`src/rtl/x_ramd16_fifo_ctrl.sv`:
```
// FWFT FIFO sequencer for 16x1 dual-port RAM cells; write-to-RD_VALID 2 edges, 17-word capacity, WR_READY drops at full.
// Optional registered ALMOST_FULL under XRAMD16_FIFO_ALMOST_FULL_EN; otherwise ALMOST_FULL is tied low.
module x_ramd16_fifo_ctrl #(
  parameter int WIDTH     = 1,
  parameter int AF_THRESH = 14
) (
  input  logic             CLK,
  input  logic             RST_B,
  input  logic             WR_VALID,
  output logic             WR_READY,
  input  logic [WIDTH-1:0] DIN,
  output logic             RD_VALID,
  input  logic             RD_READY,
  output logic [WIDTH-1:0] DOUT,
  output logic [WIDTH-1:0] RAM_I,
  output logic             RAM_WE,
  output logic [3:0]       RAM_WADR,
  output logic [3:0]       RAM_RADR,
  input  logic [WIDTH-1:0] RAM_O,
  output logic             ALMOST_FULL
);

  if (AF_THRESH < 0 || AF_THRESH > 16) begin : g_bad_thresh
    $error("AF_THRESH out of range");
  end

  logic [3:0]       r_wptr;
  logic [3:0]       r_rptr;
  logic [4:0]       r_cnt;
  logic             r_ovld;
  logic [WIDTH-1:0] r_dout;

  logic             w_wf;
  logic             w_ld;
  logic             w_pop_only;
  logic [4:0]       w_cnt_nxt;

  assign WR_READY   = RST_B && (r_cnt != 5'd16);
  assign w_wf       = WR_VALID && WR_READY;
  // ld needs cnt>0, so rptr never catches wptr on the cycle it is read.
  assign w_ld       = (r_cnt != 5'd0) && (!r_ovld || RD_READY);
  assign w_pop_only = r_ovld && RD_READY && (r_cnt == 5'd0);
  assign w_cnt_nxt  = r_cnt + {4'd0, w_wf} - {4'd0, w_ld};

  assign RAM_I    = DIN;
  assign RAM_WE   = w_wf;
  assign RAM_WADR = r_wptr;
  assign RAM_RADR = r_rptr;
  assign RD_VALID = r_ovld;
  assign DOUT     = r_dout;

  always_ff @(posedge CLK or negedge RST_B) begin
    if (!RST_B) begin
      r_wptr <= 4'd0;
      r_rptr <= 4'd0;
      r_cnt  <= 5'd0;
      r_ovld <= 1'b0;
      r_dout <= '0;
    end else begin
      r_cnt <= w_cnt_nxt;
      if (w_wf) begin
        r_wptr <= r_wptr + 4'd1;
      end
      if (w_ld) begin
        r_dout <= RAM_O;
        r_ovld <= 1'b1;
        r_rptr <= r_rptr + 4'd1;
      end else if (w_pop_only) begin
        r_ovld <= 1'b0;
      end
    end
  end

`ifdef XRAMD16_FIFO_ALMOST_FULL_EN
  localparam logic [5:0] AF_T = AF_THRESH[5:0];
  logic r_af;

  always_ff @(posedge CLK or negedge RST_B) begin
    if (!RST_B) begin
      r_af <= 1'b0;
    end else begin
      r_af <= ({1'b0, w_cnt_nxt} >= AF_T);
    end
  end

  assign ALMOST_FULL = r_af;
`else
  assign ALMOST_FULL = 1'b0;
`endif

endmodule

```
`config.mk`:
```
export PLATFORM = asap7
export DESIGN_NAME = x_ramd16_fifo_ctrl
export DESIGN_NICKNAME = d
export VERILOG_FILES = /design/src/rtl/x_ramd16_fifo_ctrl.sv
export SDC_FILE = /design/constraint.sdc
export NUM_CORES = 1
export LEC_CHECK = 0
export BUFFER_PORTS_ARGS = -buffer_cell BUFx2_ASAP7_75t_R
export CAP_MARGIN = 15
export CELL_PAD_IN_SITES_DETAIL_PLACEMENT = 2
export CELL_PAD_IN_SITES_GLOBAL_PLACEMENT = 2
export CORE_ASPECT_RATIO = 0.7
export CORE_MARGIN = 1.5
export CORE_UTILIZATION = 35
export CORNER = TC
export DETAILED_ROUTE_END_ITERATION = 8
export GPL_ROUTABILITY_DRIVEN = 0
export HOLD_SLACK_MARGIN = 8.0
export PLACE_DENSITY_LB_ADDON = 0.1
export SYNTH_ARGS = -nofsm -noshare
export SYNTH_HDL_FRONTEND = slang
export SYNTH_SLANG_ARGS = --single-unit
```
`constraint.sdc`:
```
# times in ps, capacitances in fF
create_clock -name CLK -period 460 [get_ports CLK]
set_clock_uncertainty 20 [all_clocks]
set_input_delay 92 -clock CLK [delete_from_list [all_inputs] [get_ports CLK]]
set_output_delay 92 -clock CLK [all_outputs]
set_load 2 [all_outputs]
```
==> flow_summary.json, run 1 <==
{
  "setup_viol": 0,
  "setup.worst_path.end_class": "register",
  "synthCells": 73,
  "synth-main-ff-cell": "DFFASRHQNx1",
  "fin_cells": 139,
  "clk_pin_slew_ps": 27,
  "ff2ff_setup_slack_ps": 91,
  "avgSynthCellArea_um2": 0.155,
  "crit_path_start_kind": "register",
  "worstPathRequired_ps": 469,
  "grt_max_degree": 18,
  "status": "finished clean",
  "drtAntennaViolNets": 0,
  "post_cts_resized": 0,
  "cts_buffers": 3,
  "hp-class": "input port to async pin",
  "maxCapViolations": 0,
  "timing.hold.ws_ps": 31.1,
  "crit_start": "r_cnt[1]$_DFF_PN0_",
  "drt-wirelength-per-cell_um": 1.49,
  "io_buffers": 16,
  "placed_cells": 135,
  "drive_gt1_share_pct": 40.0,
  "dieArea_um2": 76.0,
  "grt_pass1_wl_um": 349,
  "min_period_ps": 369,
  "leakagePower_nw": 8.36,
  "crit_fanout": 6,
  "overflow": 0,
  "postCtsSetupBuffers": 0,
  "vias_per_cell": 4.99,
  "reg2reg_from": "r_cnt[1]$_DFF_PN0_",
  "tightestPinTransition_ps": 75.3,
  "ctsHoldBuffers": 0,
  "htreeDepth": 1,
  "drc": 0,
  "drv_slew": 0,
  "hold_viol": 0,
  "cts_tree": "built",
  "dp_hpwl_um": 173,
  "start_util_pct": 36.6,
  "synthArstFlopShare_pct": 100,
  "nNetsFinal": 113,
  "clockBufferDepth": 2,
  "ys_types": 23,
  "seq_area_frac_synth_pct": 50.2,
  "crit_arrival_ps": 378,
  "cts.sinks": 15,
  "die_h_um": 7.76,
  "area_growth_pct": 25.7,
  "fp.dieW_um": 9.80,
  "slew_headroom_pct": 76.5,
  "fin_crit_sh_pct": 80.2,
  "clk_latency_ps": 43,
  "fmax_mhz": 2710,
  "rsz0062_at_grt": "false",
  "yosysWarnings": 1,
  "drt_first_pass_iters": 2,
  "clock-root-buffer": "BUFx2",
  "fin_setup_tns_ps": 0,
  "num_antenna_cells": 0,
  "vias": 694,
  "critPathKind": "register to register",
  "grt_usage_pct": 3.70,
  "ir_worst_vdd_mv": 2.08,
  "ys_ff_latch": 15,
  "drtIter0Drc": 3,
  "io_pins": 20,
  "num_rows": 17,
  "syn_area_um2": 11.3,
  "drt-total-wl_um": 207,
  "p_per_area_mw_per_mm2": 14400,
  "grt_pass1_vias": 721,
  "core_um2": 31.0
}
-- report_power, final --
group          switching [mW]  total (mW)  internal [mW]
Combinational          0.0416      0.0959         0.0543
Clock                  0.0117      0.0206        0.00885
Sequential             0.0217      0.0889         0.0672
Total                  0.0751       0.205          0.130
-- sequential cells by signal (all words and copies together) (netlist names) --
signal / flops
DOUT: 1
RAM_RADR: 4
RAM_WADR: 4
RD_VALID: 1
r_cnt: 5
-- kinds of logic after synthesis --
| group | synth area share (%) |
|---|---|
| simple gates | 14.0 |
| other cells | 0.772 |
| compound gates | 10.4 |
| buf+inv | 7.08 |
| flops | 50.2 |
| xor+xnor | 15.7 |
| fa+ha+maj | 1.80 |
-- critical path: stages (launching register included) --
cell	delay (ps)
DFFASRHQNx1	88
AND4x2	53
AO21x1	34
OA21x2	30
NOR2x1	15
FAx1	39
XNOR2x2	47
XNOR2x2	28
-- Yosys cell counts (2+ instances only) --
cell type / count / area share [%]
AO21x1: 2 / 1.5
OR3x1: 3 / 2.3
NAND2x1: 4 / 3.1
OR4x2: 2 / 2.1
DFFASRHQNx1: 15 / 50
NOR2x1: 3 / 2.3
OA21x2: 4 / 3.6
BUFx2: 2 / 1.3
INVx1: 13 / 5.0
OAI21x1: 3 / 3.1
XNOR2x2: 10 / 14
-- stage by stage --
stage | power, mW | utilization, % | setup WS [ps] | area, um2
after global placement | 0.186 | 45.0 | 91.4 | 14.0
after CTS | 0.208 | 46.0 | 90.1 | 14.2
final | 0.205 | 46.0 | 91.0 | 14.2
after floorplan | 0.165 | - | 110 | 11.9
after global routing | 0.215 | 46.0 | 76.7 | 14.2
after detailed placement | 0.188 | 45.0 | 87.9 | 14.0
-- cells in the final DEF, fill, tap and decap left out --
| cell | n |
|---|---|
| BUFx2 | 20 |
| INVx1 | 13 |
| FAx1 | 1 |
| NAND2x1 | 4 |
| OR4x1 | 1 |
| OAI21x1 | 3 |
| OA21x2 | 4 |
| OR4x2 | 2 |
| INVx4 | 1 |
| TIELOx1 | 1 |
| XOR2x1 | 1 |
| AND3x1 | 1 |
| DFFASRHQNx1 | 15 |
| AND2x2 | 1 |
| OR2x2 | 1 |
| AND4x2 | 1 |
| AO21x2 | 1 |
| NOR2x1 | 3 |
| OA33x2 | 1 |
| OR3x1 | 3 |
| TIEHIx1 | 15 |
| XNOR2x2 | 10 |
| AO21x1 | 2 |
-- layout make-up --
cell class	instances	area (um2)
Clock buffer	4	0.292
Sequential cell	15	5.69
Timing Repair Buffer	16	1.17
Tie cell	16	0.700
Inverter	14	0.656
Fill cell	212	16.7
Multi-Input combinational cell	40	4.75
Tap cell	34	0.991
-- path summary, 6_finish.rpt --
path	end	cells after the start
setup / recovery	r_cnt[2]$_DFF_PN0_	7
hold reg to reg	DOUT$_DFFE_PN0P_	2
max in group asynchronous	RAM_RADR[3]$_DFFE_PN0P_	1
hold / removal	r_cnt[3]$_DFF_PN0_	1
min in group CLK	DOUT$_DFFE_PN0P_	2
setup reg to reg	r_cnt[2]$_DFF_PN0_	7
-- per-layer routing --
layer	wire, um	global-route usage, %
M7	0	0
M6	0	0
M5	14	2.41
M4	10	1.15
M3	83	6.19
M2	99	8.55
Power figures use the tool's default switching activity.
==> inputs of run 2 (changes only) <==
- ABC_AREA: unset -> 1
- CORE_UTILIZATION: 35 -> 36
- clock period: 460 -> 360 ps (I/O delays scaled with it)
==> flow_summary.json, run 2 <==
{
  "clockBufferDepth": 2,
  "num_rows": 18,
  "switchingPower_mw": 0.143,
  "cts_buffers": 3,
  "crit_start": "r_cnt[1]$_DFF_PN0_",
  "ir_worst_vdd_mv": 3.18,
  "fin_cells": 180,
  "synthArstFlopShare_pct": 100,
  "drt_first_pass_iters": 2,
  "yosysMostFrequentCell": "INVx1",
  "avgSynthCellArea_um2": 0.144,
  "drtIter0Drc": 14,
  "setup_slack_ps": 5.48,
  "dp_hpwl_um": 224,
  "syn_area_um2": 13.5,
  "largest_reg_flops": 5,
  "synthCells": 94,
  "vias": 888,
  "ctsHoldBuffers": 0,
  "crit_arrival_ps": 362,
  "switching_share_pct": 40.1,
  "clock-root-buffer": "BUFx2",
  "grt_pass1_wl_um": 432,
  "setup.worst_path.end_class": "register",
  "sequentialPowerShare_pct": 31.3,
  "yosysTopAreaCellShare_pct": 42.1,
  "num_antenna_cells": 0,
  "drv_slew": 0,
  "wl_m4_um": 17,
  "ff2ff_setup_slack_ps": 5,
  "fin_crit_sh_pct": 98.5,
  "grt_pass1_vias": 886,
  "p_per_area_mw_per_mm2": 19600,
  "worstPathRequired_ps": 368,
  "yosys-top-cells-area": "DFFASRHQNx1, XOR2x2, INVx1",
  "slew_headroom_pct": 80.1,
  "cts.sinks": 15,
  "cts_tree": "built",
  "route.m3.wl_um": 143,
  "fillers": 258,
  "seq_area_frac_synth_pct": 42.1,
  "drt-total-wl_um": 280,
  "hold_viol": 0,
  "min_period_ps": 355,
  "synthTopCellsByCount": "INVx1, DFFASRHQNx1, XOR2x2",
  "regToRegEndpoint": "r_cnt[4]$_DFF_PN0_",
  "vias_per_cell": 4.93,
  "die_h_um": 8.12,
  "internal_power_mw": 0.214,
  "fp.dieW_um": 10.3,
  "status": "finished clean",
  "m2_length_um": 112,
  "reg2regPathDepth": 11,
  "critPathKind": "register to register",
  "ys_types": 23,
  "maxCapViolations": 0,
  "drc": 0,
  "final_cell_mix": "BUFx2, INVx1, BUFx3",
  "drtAntennaViolNets": 0,
  "layout_commonest_cell": "BUFx2",
  "grt_max_degree": 16,
  "regArea_um2": 5.69,
  "htreeDepth": 1,
  "nNetsFinal": 152,
  "worstSetupEndpoint": "r_cnt[4]$_DFF_PN0_",
  "io_buffers": 16,
  "grt_usage_pct": 4.16,
  "overflow": 0,
  "yosysWarnings": 1,
  "leakagePower_nw": 11.8,
  "fmax_mhz": 2820,
  "rsz0062_at_grt": "true",
  "hp-class": "input port to async pin",
  "pre_cts_slack_ps": -4.97,
  "placed_cells": 166,
  "crit_path_start_kind": "register",
  "reg2reg_from": "r_cnt[1]$_DFF_PN0_",
  "regMostFlops": "r_cnt",
  "setup_viol": 0,
  "synth-main-ff-cell": "DFFASRHQNx1",
  "area_growth_pct": 35.3,
  "yosysTopAreaCell": "DFFASRHQNx1",
  "ys_ff_latch": 15,
  "dieArea_um2": 83.8,
  "drive_gt1_share_pct": 45.1,
  "core_um2": 35.4,
  "clockPowerShare_pct": 7.6,
  "start_util_pct": 38.1,
  "tightestPinTransition_ps": 63.7,
  "p_comb_share_pct": 61.2,
  "timing.hold.ws_ps": 19.9,
  "drt-wirelength-per-cell_um": 1.56,
  "clk_pin_slew_ps": 27,
  "crit_fanout": 3,
  "multiInputGateArea_um2": 6.71,
  "io_pins": 20,
  "clk_latency_ps": 43
}
-- run 2: power by group through the flow --
stage          combinational [mW]  clock, mW  sequential [mW]
2_1_floorplan               0.149          0            0.117
3_3_place_gp                0.197          0            0.113
3_5_place_dp                0.200          0            0.114
4_1_cts                     0.211     0.0281            0.112
5_1_grt                     0.229     0.0292            0.114
6_report                    0.219     0.0270            0.112
-- run 2: kinds of logic (layout without fill, tap and decap cells) --
kind of cell               after synthesis  after routing  synth area share [%]
and+or+nand+nor                         29             29                  23.4
buffers and inverters                   25             61                  8.96
DFF                                     15             15                  42.1
xor gates and xnor gates                12             12                  14.4
AOI/OAI and AO/OA                       10             10                  8.96
other                                    2             16                 0.648
adders and majority gates                1              1                  1.51
-- run 2: stage by stage --
stage / area (um2) / util (%) / power, mW / setup TNS (ps)
2_1_floorplan: 14.3 / - / 0.265 / -25.3
3_3_place_gp: 17.1 / 48.2 / 0.311 / 0
3_5_place_dp: 17.1 / 48.2 / 0.314 / -4.97
4_1_cts: 17.7 / 50.1 / 0.351 / 0
5_1_grt: 18.3 / 51.6 / 0.372 / -6.74
6_report: 18.3 / 51.6 / 0.357 / 0
-- run 2: cell type report --
class                      instances  area share, %
inverter                          22           5.51
timing repair buffer              35           15.5
tie                               16           3.83
tap                               36           5.75
sequential                        15           31.1
multi-input combinational         52           36.7
clock buffer                       4           1.60
-- run 2: routing by layer --
| layer | part of all wire, % | global-route usage [%] | vias up |
|---|---|---|---|
| M3 | 51 | 8.41 | 37 |
| M7 | 0 | 0 | - |
| M2 | 40 | 8.60 | 481 |
| M6 | 0 | 0 | 0 |
| M1 | - | - | 353 |
| M5 | 2.5 | 1.15 | 0 |
| M4 | 6.1 | 2.03 | 17 |
-- run 2: timing repair --
action | CTS | global route
pin swaps | 5 | 5
endpoints found under the setup margin | 1 | 2
cloned | 0 | 0
gates resized for setup | 1 | 0
setup buffers | 4 | 6
-- run 2: worst min-delay path by stage --
stage | startpoint | endpoint | slack (ps) | cells past startpoint
floorplan | RST_B | DOUT$_DFFE_PN0P_ | 31 | 0
global placement | DOUT$_DFFE_PN0P_ | DOUT$_DFFE_PN0P_ | 50 | 2
detailed placement | DOUT$_DFFE_PN0P_ | DOUT$_DFFE_PN0P_ | 53 | 2
CTS | RST_B | RAM_WADR[1]$_DFFE_PN0P_ | 20 | 2
global route | RST_B | RAM_WADR[0]$_DFFE_PN0P_ | 19 | 2
finish | RST_B | RAM_WADR[0]$_DFFE_PN0P_ | 20 | 2
-- run 2: critical path, stage by stage, from the launching register on --
cell	delay [ps]
DFFASRHQNx1	73
NAND2x2	24
NOR2x2	17
NAND2x2	18
AND2x4	24
NAND2x2	12
NAND2x2	13
AND2x4	21
FAx1	26
AND2x2	32
AO22x2	26
XOR2x2	32
==> inputs of run 3 (changes only) <==
- PLACE_DENSITY: unset -> 0.81
- PLACE_DENSITY_LB_ADDON: 0.1 -> unset
==> flow_summary.json, run 3 (synthesis results as in run 2) <==
{
  "clk_latency_ps": 44,
  "htreeDepth": 1,
  "layout_commonest_cell": "BUFx2",
  "grt_pass1_wl_um": 474,
  "setup.worst_path.end_class": "register",
  "drtAntennaViolNets": 0,
  "clk_pin_slew_ps": 28,
  "core_um2": 35.4,
  "fillers": 242,
  "reg2regPathDepth": 11,
  "crit_arrival_ps": 362,
  "drtIter0Drc": 8,
  "timing.hold.ws_ps": 20.0,
  "design_area_um2": 18.2,
  "grt_usage_pct": 4.61,
  "fmax_mhz": 2830,
  "start_util_pct": 38.1,
  "drive_gt1_share_pct": 44.8,
  "drt_first_pass_iters": 2,
  "fin_setup_tns_ps": 0,
  "dieArea_um2": 83.8,
  "cts_buffers": 3,
  "hp-class": "input port to async pin",
  "drt-total-wl_um": 296,
  "fin_cells": 179,
  "vias_per_cell": 5.11,
  "pre_cts_slack_ps": -2.52,
  "dp_hpwl_um": 231,
  "cts.sinks": 15,
  "p_total_mw": 0.359,
  "grt_max_degree": 16,
  "status": "finished clean",
  "drt-wirelength-per-cell_um": 1.65,
  "min_period_ps": 353,
  "tightestPinTransition_ps": 59.5,
  "cts_tree": "built",
  "clockBufferDepth": 2,
  "io_pins": 20,
  "drc": 0,
  "p_per_area_mw_per_mm2": 19800,
  "vias": 914,
  "fin_util_pct": 51.3,
  "area_growth_pct": 34.7,
  "regToRegEndpoint": "r_cnt[4]$_DFF_PN0_",
  "fin_crit_sh_pct": 98.0,
  "critPathKind": "register to register",
  "regMostFlops": "r_cnt",
  "grt_pass1_vias": 968,
  "num_rows": 18,
  "maxCapViolations": 0,
  "final_cell_mix": "BUFx2, INVx1, BUFx3",
  "hold_viol": 0,
  "clock-root-buffer": "BUFx2",
  "ctsHoldBuffers": 0,
  "setup_slack_ps": 7.14,
  "largest_reg_flops": 5,
  "ff2ff_setup_slack_ps": 7,
  "reg2reg_from": "r_cnt[0]$_DFF_PN0_",
  "worstPathRequired_ps": 369,
  "crit_start": "r_cnt[0]$_DFF_PN0_",
  "crit_path_start_kind": "register",
  "rsz0062_at_grt": "true",
  "place_area_um2": 17.1,
  "setup_viol": 0,
  "crit_fanout": 3,
  "slew_headroom_pct": 81.4,
  "nNetsFinal": 151,
  "ir_worst_vdd_mv": 3.60,
  "drv_slew": 0,
  "overflow": 0,
  "leakagePower_nw": 11.6,
  "num_antenna_cells": 0,
  "placed_cells": 166,
  "die_h_um": 8.12,
  "fp.dieW_um": 10.3,
  "io_buffers": 16
}
## run 3: cell type report
type | count | area (um2) | area share [%]
tie | 16 | 0.700 | 3.85
tap | 36 | 1.05 | 5.77
inverter | 22 | 1.01 | 5.53
sequential | 15 | 5.69 | 31.3
clock buffer | 4 | 0.292 | 1.60
timing repair buffer | 34 | 2.74 | 15.1
multi-input combinational | 52 | 6.71 | 36.9
## run 3: worst max path at each step
| stage | to | slack, ps | depth (start not counted) |
|---|---|---|---|
| global placement | r_cnt[4]$_DFF_PN0_ | 4 | 11 |
| finish | r_cnt[4]$_DFF_PN0_ | 7 | 11 |
| global route | r_cnt[4]$_DFF_PN0_ | -4 | 11 |
| floorplan | r_cnt[4]$_DFF_PN0_ | -25 | 11 |
| detailed placement | r_cnt[4]$_DFF_PN0_ | -3 | 11 |
| CTS | r_cnt[4]$_DFF_PN0_ | 3 | 11 |
## run 3: metal layers
layer / track usage [%] / wire (um) / share of wire (%) / vias up
M1: - / - / - / 352
M2: 8.18 / 116 / 39 / 511
M3: 10.2 / 154 / 52 / 35
M4: 2.41 / 18 / 6.1 / 16
M5: 1.50 / 7 / 2.4 / 0
M6: 0 / 0 / 0 / 0
M7: 0 / 0 / 0 / -
## run 3: worst max-delay path: stages, from the launching register on
cell and delay, ps:
DFFASRHQNx1 73, NAND2x2 24, NOR2x2 16, NAND2x2 18, AND2x4 24, NAND2x2 13
NAND2x2 14, AND2x4 21, FAx1 25, AND2x2 32, AO22x2 26, XOR2x2 32
## run 3: what timing repair did
item,in CTS,in global routing
setup buffers,4,5
gates resized for setup,1,0
pin swaps,5,5
setup endpoints to repair,1,2
## run 3: power by group
part           internal, mW  leakage, nW  switching [mW]
clock network        0.0113        0.273          0.0164
registers            0.0867         2.69          0.0250
logic                 0.116         8.67           0.104
total                 0.214         11.6           0.145
